File: src/rtl/ps2_host_tx.sv
// PS/2 host-to-device command transmitter (inhibit, framing on device clocks, ack check).
// Latency: every output is registered; pin changes reach the oe outputs after sync + filter + 1 register.
// Backpressure: tx_start is taken only while tx_busy=0; requests while busy are dropped without effect.
//
// Ports:
//   clk, rst_n             system clock, asynchronous active-low reset
//   tx_byte, tx_start      command byte and single-cycle send request
//   tx_busy, rx_inhibit    transfer in progress (rx_inhibit gates the PS/2 receiver)
//   tx_done, tx_error      one-cycle completion pulses (acked / timeout or nack)
//   ps2_clk_in/dat_in      raw open-drain pin levels
//   ps2_clk_oe/dat_oe      1 = pull the line low, 0 = release
//
// Optional build macro PS2_HOST_TX_RETRY_EN: a failed attempt (nack or timeout) restarts
// from the inhibit phase with the latched byte, up to two retries, before tx_error.
module ps2_host_tx #(
    parameter int clock_filter   = 24,
    parameter int inhibit_cycles = 12000,
    parameter int timeout_cycles = 1700000
) (
    input  logic       clk,
    input  logic       rst_n,
    input  logic [7:0] tx_byte,
    input  logic       tx_start,
    output logic       tx_busy,
    output logic       tx_done,
    output logic       tx_error,
    output logic       rx_inhibit,
    input  logic       ps2_clk_in,
    input  logic       ps2_dat_in,
    output logic       ps2_clk_oe,
    output logic       ps2_dat_oe
);

    localparam int FLT_W = $clog2(clock_filter + 1);
    localparam int INH_W = $clog2(inhibit_cycles + 1);
    localparam int TMO_W = 21;

    localparam logic [FLT_W-1:0] FLT_LAST = FLT_W'(clock_filter - 1);
    localparam logic [INH_W-1:0] INH_LAST = INH_W'(inhibit_cycles - 1);
    localparam logic [TMO_W-1:0] TMO_LAST = TMO_W'(timeout_cycles - 1);

    typedef enum logic [2:0] {
        S_IDLE,
        S_INHIBIT,
        S_RELEASE,
        S_SEND,
        S_ACK,
        S_WAIT_IDLE
    } state_t;

    // ------------------------------------------------------------------
    // Pin conditioning: 2-FF synchronisers followed by a run-length filter
    // ------------------------------------------------------------------
    logic [1:0]       clk_sync, dat_sync;
    logic [FLT_W-1:0] clk_fcnt, dat_fcnt;
    logic             clk_flt, dat_flt;
    logic             clk_fall;

    always_ff @(posedge clk or negedge rst_n) begin
        if (!rst_n) begin
            clk_sync <= 2'b11;
            dat_sync <= 2'b11;
        end else begin
            clk_sync <= {clk_sync[0], ps2_clk_in};
            dat_sync <= {dat_sync[0], ps2_dat_in};
        end
    end

    // clk_fall is asserted in the same cycle clk_flt first reads 0, so the
    // filtered data seen alongside it has passed through an identical pipeline.
    always_ff @(posedge clk or negedge rst_n) begin
        if (!rst_n) begin
            clk_flt  <= 1'b1;
            clk_fcnt <= '0;
            clk_fall <= 1'b0;
        end else begin
            clk_fall <= 1'b0;
            if (clk_sync[1] == clk_flt) begin
                clk_fcnt <= '0;
            end else if (clk_fcnt == FLT_LAST) begin
                clk_flt  <= clk_sync[1];
                clk_fcnt <= '0;
                clk_fall <= clk_flt;
            end else begin
                clk_fcnt <= clk_fcnt + FLT_W'(1);
            end
        end
    end

    always_ff @(posedge clk or negedge rst_n) begin
        if (!rst_n) begin
            dat_flt  <= 1'b1;
            dat_fcnt <= '0;
        end else begin
            if (dat_sync[1] == dat_flt) begin
                dat_fcnt <= '0;
            end else if (dat_fcnt == FLT_LAST) begin
                dat_flt  <= dat_sync[1];
                dat_fcnt <= '0;
            end else begin
                dat_fcnt <= dat_fcnt + FLT_W'(1);
            end
        end
    end

    // ------------------------------------------------------------------
    // Transmit sequencer
    // ------------------------------------------------------------------
    state_t           state;
    logic [8:0]       frame;      // {odd parity, data byte}
    logic [3:0]       bit_idx;    // falls seen in SEND
    logic [INH_W-1:0] inh_cnt;
    logic [TMO_W-1:0] tmo_cnt;
    logic             ack_ok;
`ifdef PS2_HOST_TX_RETRY_EN
    logic [1:0]       retry_cnt;
`endif

    logic tmo_hit;
    logic attempt_end;
    logic attempt_pass;

    // An attempt ends either on timeout or once the device has released both
    // lines after the ack clock. Timeout is checked first so it beats a
    // coincident fall.
    always_comb begin
        tmo_hit      = 1'b0;
        attempt_end  = 1'b0;
        attempt_pass = 1'b0;
        if ((state == S_SEND) || (state == S_ACK) || (state == S_WAIT_IDLE)) begin
            tmo_hit = (tmo_cnt == TMO_LAST);
        end
        if (tmo_hit) begin
            attempt_end = 1'b1;
        end else if ((state == S_WAIT_IDLE) && clk_flt && dat_flt) begin
            attempt_end  = 1'b1;
            attempt_pass = ack_ok;
        end
    end

    always_ff @(posedge clk or negedge rst_n) begin
        if (!rst_n) begin
            state      <= S_IDLE;
            frame      <= '0;
            bit_idx    <= '0;
            inh_cnt    <= '0;
            tmo_cnt    <= '0;
            ack_ok     <= 1'b0;
            tx_busy    <= 1'b0;
            tx_done    <= 1'b0;
            tx_error   <= 1'b0;
            ps2_clk_oe <= 1'b0;
            ps2_dat_oe <= 1'b0;
`ifdef PS2_HOST_TX_RETRY_EN
            retry_cnt  <= '0;
`endif
        end else begin
            tx_done  <= 1'b0;
            tx_error <= 1'b0;

            if ((state == S_SEND) || (state == S_ACK) || (state == S_WAIT_IDLE)) begin
                if (tmo_cnt != {TMO_W{1'b1}}) begin
                    tmo_cnt <= tmo_cnt + TMO_W'(1);
                end
            end

            case (state)
                S_IDLE: begin
                    if (tx_start && !tx_busy) begin
                        frame      <= {~^tx_byte, tx_byte};
                        tx_busy    <= 1'b1;
                        ps2_clk_oe <= 1'b1;
                        inh_cnt    <= '0;
`ifdef PS2_HOST_TX_RETRY_EN
                        retry_cnt  <= '0;
`endif
                        state      <= S_INHIBIT;
                    end
                end
                S_INHIBIT: begin
                    if (inh_cnt == INH_LAST) begin
                        ps2_dat_oe <= 1'b1;    // start bit
                        state      <= S_RELEASE;
                    end else begin
                        inh_cnt <= inh_cnt + INH_W'(1);
                    end
                end
                S_RELEASE: begin
                    ps2_clk_oe <= 1'b0;
                    tmo_cnt    <= '0;
                    bit_idx    <= '0;
                    state      <= S_SEND;
                end
                S_SEND: begin
                    if (clk_fall) begin
                        if (bit_idx == 4'd9) begin
                            ps2_dat_oe <= 1'b0;    // stop bit: line released
                            state      <= S_ACK;
                        end else begin
                            ps2_dat_oe <= ~frame[bit_idx];
                            bit_idx    <= bit_idx + 4'd1;
                        end
                    end
                end
                S_ACK: begin
                    if (clk_fall) begin
                        ack_ok <= ~dat_flt;
                        state  <= S_WAIT_IDLE;
                    end
                end
                S_WAIT_IDLE: begin
                    // completion handled by attempt_end below
                end
                default: begin
                    state <= S_IDLE;
                end
            endcase

            // Attempt completion overrides anything the state case scheduled.
            if (attempt_end) begin
                ps2_clk_oe <= 1'b0;
                ps2_dat_oe <= 1'b0;
                tx_busy    <= 1'b0;
                tx_done    <= attempt_pass;
                tx_error   <= !attempt_pass;
                state      <= S_IDLE;
`ifdef PS2_HOST_TX_RETRY_EN
                if (!attempt_pass && (retry_cnt != 2'd2)) begin
                    retry_cnt  <= retry_cnt + 2'd1;
                    ps2_clk_oe <= 1'b1;
                    tx_busy    <= 1'b1;
                    tx_error   <= 1'b0;
                    inh_cnt    <= '0;
                    state      <= S_INHIBIT;
                end
`endif
            end
        end
    end

    assign rx_inhibit = tx_busy;

endmodule

File: config.mk
export PLATFORM = ihp-sg13g2
export DESIGN_NAME = ps2_host_tx
export DESIGN_NICKNAME = d
export VERILOG_FILES = /design/src/rtl/ps2_host_tx.sv
export SDC_FILE = /design/constraint.sdc
export NUM_CORES = 1
export LEC_CHECK = 0
export ABC_AREA = 1
export ABC_CLOCK_PERIOD_IN_PS = 4150
export BUFFER_PORTS_ARGS = -buffer_cell sg13g2_buf_4
export CAP_MARGIN = 20
export CORE_MARGIN = 20
export CORE_UTILIZATION = 51
export DETAILED_ROUTE_END_ITERATION = 6
export GPL_ROUTABILITY_DRIVEN = 1
export GPL_TIMING_DRIVEN = 0
export PLACE_DENSITY = 0.69
export SYNTH_ARGS = -nofsm -noshare
export SYNTH_HDL_FRONTEND = slang
export SYNTH_SLANG_ARGS = --single-unit
File: constraint.sdc
create_clock -name clk -period 4.15 [get_ports clk]
set_clock_uncertainty 0.1 [all_clocks]
set_input_delay 0.6225 -clock clk [delete_from_list [all_inputs] [get_ports clk]]
set_output_delay 0.6225 -clock clk [all_outputs]
set_load 0.02 [all_outputs]
==> results of run 1 <==
==> layout make-up <==
type	count	share of cell area, %
inverters	66	4.69
repair buffers	40	5.50
clock buffers	17	5.12
multi-input cells	307	35.8
flip-flops and latches	74	47.3
plain buffers	8	1.16
clock inverters	6	0.426
==> through the flow <==
step	total power, mW	setup slack [ns]	util [%]
after floorplan	0.973	2.58	-
after global placement	0.990	2.25	56.0
after detailed placement	0.994	2.04	57.3
after CTS	1.48	2.04	60.7
after global routing	1.51	1.80	60.7
final	1.46	2.02	60.7
==> layout by cell type (no fill, tap or decap), drive strengths merged, types with 6 or more instances in the layout <==
cell type and count:
a21oi 31, nand4 8, dfrbpq 74, o21ai 23
inv 72, xnor2 6, buf 65, mux2 8
nor2b 9, nand3 37, nor3 28, nor2 55
nand2 80
==> state kept, by name, indices dropped and copies added (netlist names), 2 cells and up <==
| name | cells |
|---|---|
| dat_fcnt | 5 |
| clk_sync | 2 |
| clk_fcnt | 5 |
| frame | 9 |
| dat_sync | 2 |
| inh_cnt | 14 |
| state | 3 |
| bit_idx | 4 |
| tmo_cnt | 21 |
==> metal layers <==
metal   up-vias  global-route usage [%]  share of wire, %  routed length (µm)
Metal5        -                       0                 0                   0
Metal2     1400                    17.3                55                6080
Metal1     1669                       -                 -                   -
Metal4        0                       0               1.1                 125
Metal3       34                    10.4                44                4800
==> power groups by stage <==
stage	Sequential, mW	Combinational [mW]	Clock, mW
after detailed placement	0.963	0.0303	0
after floorplan	0.963	0.00959	0
after global placement	0.963	0.0268	0
final	0.954	0.0297	0.481
after global routing	0.953	0.0334	0.521
after CTS	0.954	0.0306	0.493
==> cells by family after synthesis <==
kind of cell,after synthesis,synth area share (%)
AND/OR/NAND/NOR,230,27.9
flip-flops,74,53.2
XOR/XNOR,11,2.34
multiplexers,8,2.13
AO/OA/AOI/OAI,58,7.85
buffers and inverters,74,6.58
==> worst paths after layout <==
| path | slack [ns] | startpoint | endpoint | cells after the start |
|---|---|---|---|---|
| max in group asynchronous | 2.88 | rst_n | inh_cnt[8] | 4 |
| hold / removal | 0.09 | dat_sync[0] | dat_sync[1] | 0 |
| setup / recovery | 2.02 | tmo_cnt[0] | tmo_cnt[13] | 12 |
| hold reg to reg | 0.09 | dat_sync[0] | dat_sync[1] | 0 |
| setup reg to reg | 2.02 | tmo_cnt[0] | tmo_cnt[13] | 12 |
| min in group asynchronous | 0.68 | rst_n | frame[7] | 3 |
==> metrics.yaml, run 1 <==
status:
  status: "finished with violations"
  violations: "fanout limit"
layout:
  drive_gt1_share_pct: 8.30
  diodes: 0
  multi_input_area_um2: 2740
  fill_cells: 674
  fin_nets: 527
  area_growth_pct: 12.4
  regArea_um2: 3630
  stdcell_count: 518
  final_area_um2: 7660
logic_synthesis:
  netlist.area_leader.share_pct: 53.2
  yosysSeqAreaShare_pct: 53.2
  ys_top_cells_by_area: "dfrbpq_1 53%, nand2_1 8.2%, nor2_1 5.8%"
  synth_ff_type: "dfrbpq_1"
  synth_most_common_cell: "nand2_1"
  synth_cell_types: 26
  yosysWarnings: 1
  syn_inst: 455
  synth_common_cells: "77 x nand2_1, 74 x dfrbpq_1, 66 x inv_1, 54 x nor2_1, 37 x nand3_1"
  ys_seq_elements: 74
  syn_avg_cell_area_um2: 15.0
  synth_area_leader_cell: "dfrbpq_1"
  synthesis.area_um2: 6810
  synthesis.nets: 468
min_path:
  worstHoldPathType: "reg2reg"
critical_path:
  path_max_fanout: 8
  worstPathCellList: "nand3_1 -> nor3_2 -> nand4_1 -> nor2_2 -> nand4_1 -> buf_4 -> nand2_2 -> nand2_2 -> buf_4 -> buf_1 -> nand2_1 -> nand2_1"
  worst_path_max_delay_cell: "nand4_1"
  worstSetupPathType: "reg2reg"
  path_buf_inv: 3
  path_delay_family: "simple AND/OR/NAND/NOR gates"
  slowest_delay_ns: 0.31
  cp-end-kind: "flop"
  cp_data_arrival_time_ns: 2.24
  cp.required_ns: 4.27
  start_kind: "flop"
sta:
  finalCritPeriodShare_pct: 51.3
  fmax_mhz: 470
  rsz0062_at_grt: "false"
  whs_ns: 0.0941
  tightest_slew_ns: 0.347
  drv_fanout: 1
  hold_violations: 0
  relSlewSlack_pct: 86.2
  report.final.setup_viol: 0
  slew_violations: 0
  tns_ns: 0
  fin_crit_ns: 2.13
global_route:
  grtUsageTotal_pct: 6.72
  grt_max_degree: 17
  first_global_vias: 3180
  gr-total-overflow: 0
  grt_pass1_wl_um: 18700
  antenna_found_initial: 0
power:
  power.density_nw_per_um2: 191
  intPower_mw: 1.26
  peakVddDrop_mv: 2.41
  power_switching_uw: 205
  p_leak_nw: 348
  pwr-share-clk_pct: 32.9
  seqPwrFrac_pct: 65.1
  combPwrFrac_pct: 2.0
  switching_share_pct: 14.0
cts:
  clk_latency_ns: 0.33
  clock_sinks: 74
  holdBufCountCts: 0
  cts_tree: "done"
  postCtsSetupRepairBufs: 0
  clkTransAtPathRegs_ns: 0.03
  clockBufferDepth: 2
  cts-buffers-inserted: 17
  cts_resized: 0
  h-tree-depth: 4
  cts_root_buffer: "buf_4"
routing:
  wl_per_cell_um: 21.3
  ant_nets: 0
  drtPass1Iterations: 4
  routed_wl_um: 11000
  drc: 0
  vias: 3103
  drt-initial-drc-count: 145
  viasPerCell: 5.99
floorplanning:
  nWellTaps: 0
  dieArea_um2: 24200
  ios: 19
  rows: 29
  coreArea_um2: 12600
  fp.dieW_um: 156
  die_y_um: 156
  start_util_pct: 54.0
run:
  drv_cap: 0
place:
  dpl.hpwl_um: 8240
  portBuffers: 18
  placedCellCount: 495
  gp_congestion: 0.473
  dpl-instance-area_um2: 7240
No activity file was read; power rests on OpenSTA's default activity.
==> run 2: changes to the inputs <==
- ABC_CLOCK_PERIOD_IN_PS: 4150 -> 2009
- clock period: 4.15 -> 2.01 ns (I/O delays scaled with it)
==> metrics.yaml, run 2 (synthesis gave the netlist of run 1 again) <==
sta:
  fmax_mhz: 545  # +16%
  relSlewSlack_pct: 89.6  # +3.4 points
  drv_fanout: 1  # unchanged
  finalCritPeriodShare_pct: 91.2  # +40 points
  fin_crit_ns: 1.83  # -0.294 ns
  slew_violations: 0  # unchanged
  report.final.setup_viol: 0  # unchanged
  hold_violations: 0  # unchanged
  tightest_slew_ns: 0.261  # -0.0860 ns
place:
  portBuffers: 18  # unchanged
  placedCellCount: 495  # unchanged
  dpl-instance-area_um2: 7240  # unchanged
  dpl.hpwl_um: 8240  # unchanged
  gp_congestion: 0.473  # unchanged
critical_path:
  slowest_delay_ns: 0.23  # -0.08 ns
  cp_data_arrival_time_ns: 1.95  # -0.29 ns
  cp.required_ns: 2.13  # -2.14 ns
  worst_r2r_endpoint: "tmo_cnt[13]"
  r2r-start: "tmo_cnt[0]"
  reg2reg_depth: 12  # unchanged
  worstPathCellList: "nand3_1 -> nor3_2 -> nand4_1 -> nor2_2 -> nand4_1 -> buf_4 -> nand2_2 -> nand2_2 -> buf_4 -> buf_2 -> nand2_1 -> nand2_1"
  cp-end-kind: "flop"
  path_max_fanout: 8  # unchanged
  start_kind: "flop"
  rrSetupSlack_ns: 0.18  # -1.85 ns
  worst_path_max_delay_cell: "dfrbpq_1"
  worstSetupPathType: "reg2reg"
cts:
  clock_sinks: 74  # unchanged
  cts_root_buffer: "buf_4"
  cts-buffers-inserted: 17  # unchanged
  cts_tree: "done"
  clockBufferDepth: 2  # unchanged
  h-tree-depth: 4  # unchanged
  clkTransAtPathRegs_ns: 0.03  # about the same
  clk_latency_ns: 0.33  # about the same
routing:
  viasPerCell: 6.03  # +0.73%
  vias: 3192  # +2.9%
  wl_metal2_um: 5990  # -1.5%
  wl_per_cell_um: 21.2  # -0.24%
  drc: 0  # unchanged
  routed.top_layer: "Metal4"
  wl_metal4_um: 393  # +210%
  drtPass1Iterations: 6  # +2
  routed_wl_um: 11200  # +1.9%
  ant_nets: 0  # unchanged
  drt-initial-drc-count: 160  # +10%
  wl_metal3_um: 4830  # +0.65%
layout:
  stdcell_count: 529  # +2.1%
  final_area_um2: 7770  # +1.4%
  largestRegisters: "tmo_cnt x21, inh_cnt x14, frame x9"
  fin_nets: 538  # +2.1%
  area_growth_pct: 14.0
  drive_gt1_share_pct: 8.70  # +0.39 points
  layout_common_cells: "77 x nand2_1, 74 x dfrbpq_1, 72 x inv_1"
  mostFrequentLayoutCell: "nand2_1"
  diodes: 0  # unchanged
  utilization_pct: 61.5  # +0.83 points
  top_register: "tmo_cnt"
  largest_reg_flops: 21  # unchanged
global_route:
  grt_max_degree: 17  # unchanged
  grt_pass1_wl_um: 18700  # +0.46%
  grtUsageTotal_pct: 6.75  # +0.029 points
  first_global_vias: 3194  # +0.44%
  antenna_found_initial: 0  # unchanged
  gr-total-overflow: 0  # unchanged
power:
  peakVddDrop_mv: 5.05  # +110%
  power.density_nw_per_um2: 390  # +100%
  p_leak_nw: 342  # -1.7%
run:
  drv_cap: 0  # unchanged
min_path:
  whs_endpoint: "frame[7]"
  hold_path_startpoint: "tx_byte[7]"
  worstHoldPathType: "in2reg"
  holdPathStages: 3  # +3
floorplanning:
  ios: 19  # unchanged
  start_util_pct: 54.0  # unchanged
  fp.dieW_um: 156  # unchanged
  nWellTaps: 0  # unchanged
  die_y_um: 156  # unchanged
  coreArea_um2: 12600  # unchanged
  rows: 29  # unchanged
  dieArea_um2: 24200  # unchanged
status:
  violations: "fanout limit"
  status: "finished with violations"
[run 2: cell types whose count changed in the layout (fill, tap and decap cells not counted), sizes merged]
cell and delta:
dlygate4sd3 +2, buf +9
[run 2: layout make-up]
cell class	count	area [µm²]
multi-input cells	307	2750
repair buffers	51	523
inverters	66	359
plain buffers	8	88.9
fillers	674	4860
flip-flops and latches	74	3630
clock inverters	6	32.7
clock buffers	17	392
[run 2: layer usage]
metal,vias up,GRT usage [%]
Metal1,1686,-
Metal2,1433,17.5
Metal3,73,10.4
Metal4,0,0
Metal5,-,0
[run 2: worst max-delay path by stage]
| stage | start | end | slack [ns] | depth (start not counted) |
|---|---|---|---|---|
| global route | tmo_cnt[0] | tmo_cnt[13] | -0.004 | 12 |
| finish | tmo_cnt[0] | tmo_cnt[13] | 0.18 | 12 |
| CTS | tmo_cnt[0] | tmo_cnt[13] | 0.04 | 12 |
| detailed placement | tmo_cnt[0] | tmo_cnt[13] | -0.1 | 12 |
| floorplan | tmo_cnt[0] | tmo_cnt[10] | 0.44 | 11 |
| global placement | tmo_cnt[0] | tmo_cnt[12] | 0.11 | 11 |
[run 2: metrics by stage]
step / total power, mW / hold WS, ns / worst slack [ns] / TNS, ns
after floorplan: 2.01 / 0.0836 / 0.437 / 0
after global placement: 2.04 / 0.0843 / 0.111 / 0
after detailed placement: 2.05 / 0.0845 / -0.0950 / -1.00
after CTS: 3.05 / 0.0331 / 0.0377 / 0
after global routing: 3.12 / 0.0135 / -0.00379 / -0.00735
final: 3.03 / 0.0491 / 0.176 / 0
[run 2: power breakdown]
part / internal (mW) / total (mW) / switching, mW
combinational: 0.0286 / 0.0640 / 0.0354
sequential: 1.97 / 1.97 / 0.00391
clock: 0.608 / 0.995 / 0.387
[run 2: timing repair]
action	CTS	global route
endpoints found under the hold margin	2	0
hold buffers	2	0
pin swaps	1	4
setup buffers	1	8
setup endpoints to repair	13	21
gates resized for setup	0	3
[run 2: critical path, delay by kind of cell, from the launching register on]
kind	cells	cell delay, ns
DFF	1	0.23
buffers and inverters	3	0.35
and+or+nand+nor	9	1.04
==> run 3: changes to the inputs <==
- ABC_CLOCK_PERIOD_IN_PS: 2009 -> 1600
- PLACE_DENSITY: 0.69 -> 0.71
- clock period: 2.01 -> 1.6 ns (I/O delays scaled with it)
==> metrics.yaml, run 3 (synthesis gave the netlist of run 1 again) <==
layout:
  largestRegisters: "tmo_cnt x21, inh_cnt x14, frame x9"
  top_register: "tmo_cnt"
  largest_reg_flops: 21  # unchanged
  layout_common_cells: "72 x inv_1, 70 x dfrbpq_1, 58 x nand2_1"
  area_growth_pct: 21.2
  mostFrequentLayoutCell: "inv_1"
  fill_cells: 611  # -9.3%
  drive_gt1_share_pct: 15.6  # +6.9 points
  fin_nets: 562  # +4.5%
  final_area_um2: 8260  # +6.4%
  diodes: 0  # unchanged
  stdcell_count: 553  # +4.5%
min_path:
  whs_endpoint: "dat_sync[1]"
  holdPathStages: 0  # -3
  hold_path_startpoint: "dat_sync[0]"
  worstHoldPathType: "reg2reg"
place:
  post-place-ws_ns: -0.507  # -0.412 ns
  portBuffers: 18  # unchanged
  dpl-instance-area_um2: 7240  # unchanged
  placedCellCount: 495  # unchanged
  dpl.hpwl_um: 8130  # -1.3%
  gp_congestion: 0.476  # +0.65%
cts:
  cts_tree: "done"
  clk_latency_ns: 0.33  # about the same
  cts_root_buffer: "buf_4"
  clock_sinks: 74  # unchanged
  h-tree-depth: 4  # unchanged
  clkTransAtPathRegs_ns: 0.03  # about the same
  cts-buffers-inserted: 17  # unchanged
  clockBufferDepth: 2  # unchanged
critical_path:
  path_max_fanout: 8  # unchanged
  worstSetupPathType: "reg2reg"
  r2r-start: "tmo_cnt[0]"
  cp-end-kind: "flop"
  worst_r2r_endpoint: "tmo_cnt[7]"
  reg2reg_depth: 13  # +1
  cp_data_arrival_time_ns: 1.74  # -0.21 ns
  start_kind: "flop"
  cp.required_ns: 1.71  # -0.42 ns
  rrSetupSlack_ns: -0.03  # -0.21 ns
power:
  seqPwrFrac_pct: 64.8  # -0.2 points
  switching_share_pct: 14.1  # +0.071 points
  p_leak_nw: 327  # -4.4%
  power.density_nw_per_um2: 462  # +19%
  combPwrFrac_pct: 2.5  # +0.4 points
  peakVddDrop_mv: 6.84  # +35%
  power_switching_uw: 540  # +27%
  pwr-share-clk_pct: 32.8  # about the same
  power_mw: 3.82  # +26%
  intPower_mw: 3.28  # +26%
sta:
  slew_violations: 0  # unchanged
  relSlewSlack_pct: 90.2  # +0.64 points
  final.setup.worst_slack_ns: -0.0296  # -0.206 ns
  finalCritPeriodShare_pct: 102  # +11 points
  report.final.setup_viol: 10  # +10
  tns_ns: -0.184  # -0.184 ns
  tightest_slew_ns: 0.245  # -0.0161 ns
  rsz0062_at_grt: "true"
  fin_crit_ns: 1.63  # -0.204 ns
  hold_violations: 0  # unchanged
  fmax_mhz: 614  # +13%
  drv_fanout: 1  # unchanged
floorplanning:
  ios: 19  # unchanged
  rows: 29  # unchanged
  fp.dieW_um: 156  # unchanged
  nWellTaps: 0  # unchanged
  start_util_pct: 54.0  # unchanged
  die_y_um: 156  # unchanged
  dieArea_um2: 24200  # unchanged
  coreArea_um2: 12600  # unchanged
routing:
  drtPass1Iterations: 4  # -2
  viasPerCell: 6.04  # +0.13%
  wl_metal2_um: 6180  # +3.2%
  vias: 3341  # +4.7%
  wl_metal3_um: 4950  # +2.4%
  routed_wl_um: 11800  # +5.5%
  drc: 0  # unchanged
  ant_nets: 0  # unchanged
  wl_metal4_um: 654  # +66%
  wl_per_cell_um: 21.4  # +0.93%
  drt-initial-drc-count: 209  # +31%
global_route:
  grt_max_degree: 17  # unchanged
  antenna_found_initial: 0  # unchanged
  first_global_vias: 3261  # +2.1%
  grt_pass1_wl_um: 19200  # +2.3%
  gr-total-overflow: 0  # unchanged
  grtUsageTotal_pct: 6.86  # +0.12 points
status:
  status: "finished with violations"
  violations: "fanout limit, setup timing"
run:
  drv_cap: 0  # unchanged
-- run 3: changes by cell type in the layout (fill, tap and decap cells not counted), sizes merged --
cell         previous run  this run
buf                    74        90
dlygate4sd3             2        10
-- run 3: power by group through the flow --
stage	logic [mW]	registers (mW)	clock network [mW]
after detailed placement	0.0785	2.50	0
after CTS	0.0935	2.47	1.29
after global placement	0.0693	2.50	0
final	0.0940	2.47	1.25
after global routing	0.103	2.47	1.36
after floorplan	0.0248	2.50	0
-- run 3: worst max path at each step --
stage                        to  slack [ns]  cells past startpoint  startpoint
finish               tmo_cnt[7]       -0.03                     13  tmo_cnt[0]
global route        tmo_cnt[12]       -0.11                     13  tmo_cnt[0]
CTS                    state[0]      0.0004                      8    state[1]
detailed placement   tmo_cnt[2]       -0.51                     11  tmo_cnt[0]
global placement    tmo_cnt[12]       -0.28                     11  tmo_cnt[0]
floorplan           tmo_cnt[10]        0.03                     11  tmo_cnt[0]
-- run 3: critical path, cell delays in order, from the launching register on --
cell      delay, ns
dfrbpq_2       0.19
nand3_1        0.12
nor3_2         0.15
nand4_1        0.17
buf_1          0.11
nor2_2         0.06
nand4_1        0.11
buf_4          0.11
nand2_2        0.07
nand2_2        0.08
buf_8          0.10
buf_16         0.08
nand2_2        0.03
nand2_2        0.04
-- run 3: area by class of cell --
class                      instances  area (µm²)  share of cell area, %
sequential                        74        3630                   44.0
clock inverter                     6        32.7                  0.395
inverter                          66         359                   4.35
clock buffer                      17         392                   4.74
buffer                             8        98.0                   1.19
multi-input combinational        307        2870                   34.8
timing repair buffer              75         875                   10.6
-- run 3: what timing repair did --
item,4_1_cts,5_1_grt
hold buffers,9,1
pin swaps,8,11
resized for setup,21,31
endpoints found under the hold margin,9,1
setup endpoints to repair,38,34
setup buffers,25,7
-- run 3: through the flow --
stage                     hold WS [ns]  util [%]
after floorplan                 0.0836         -
after global routing             0.104      65.4
after CTS                      0.00145      64.1
after detailed placement        0.0850      57.3
after global placement          0.0842      56.0
final                           0.0926      65.4
-- run 3: per-layer routing --
metal	track usage [%]	part of all wire [%]	vias to the layer above
Metal4	0	5.5	6
Metal2	17.9	52	1494
Metal1	-	-	1734
Metal3	10.5	42	107
Metal5	0	0.42	-
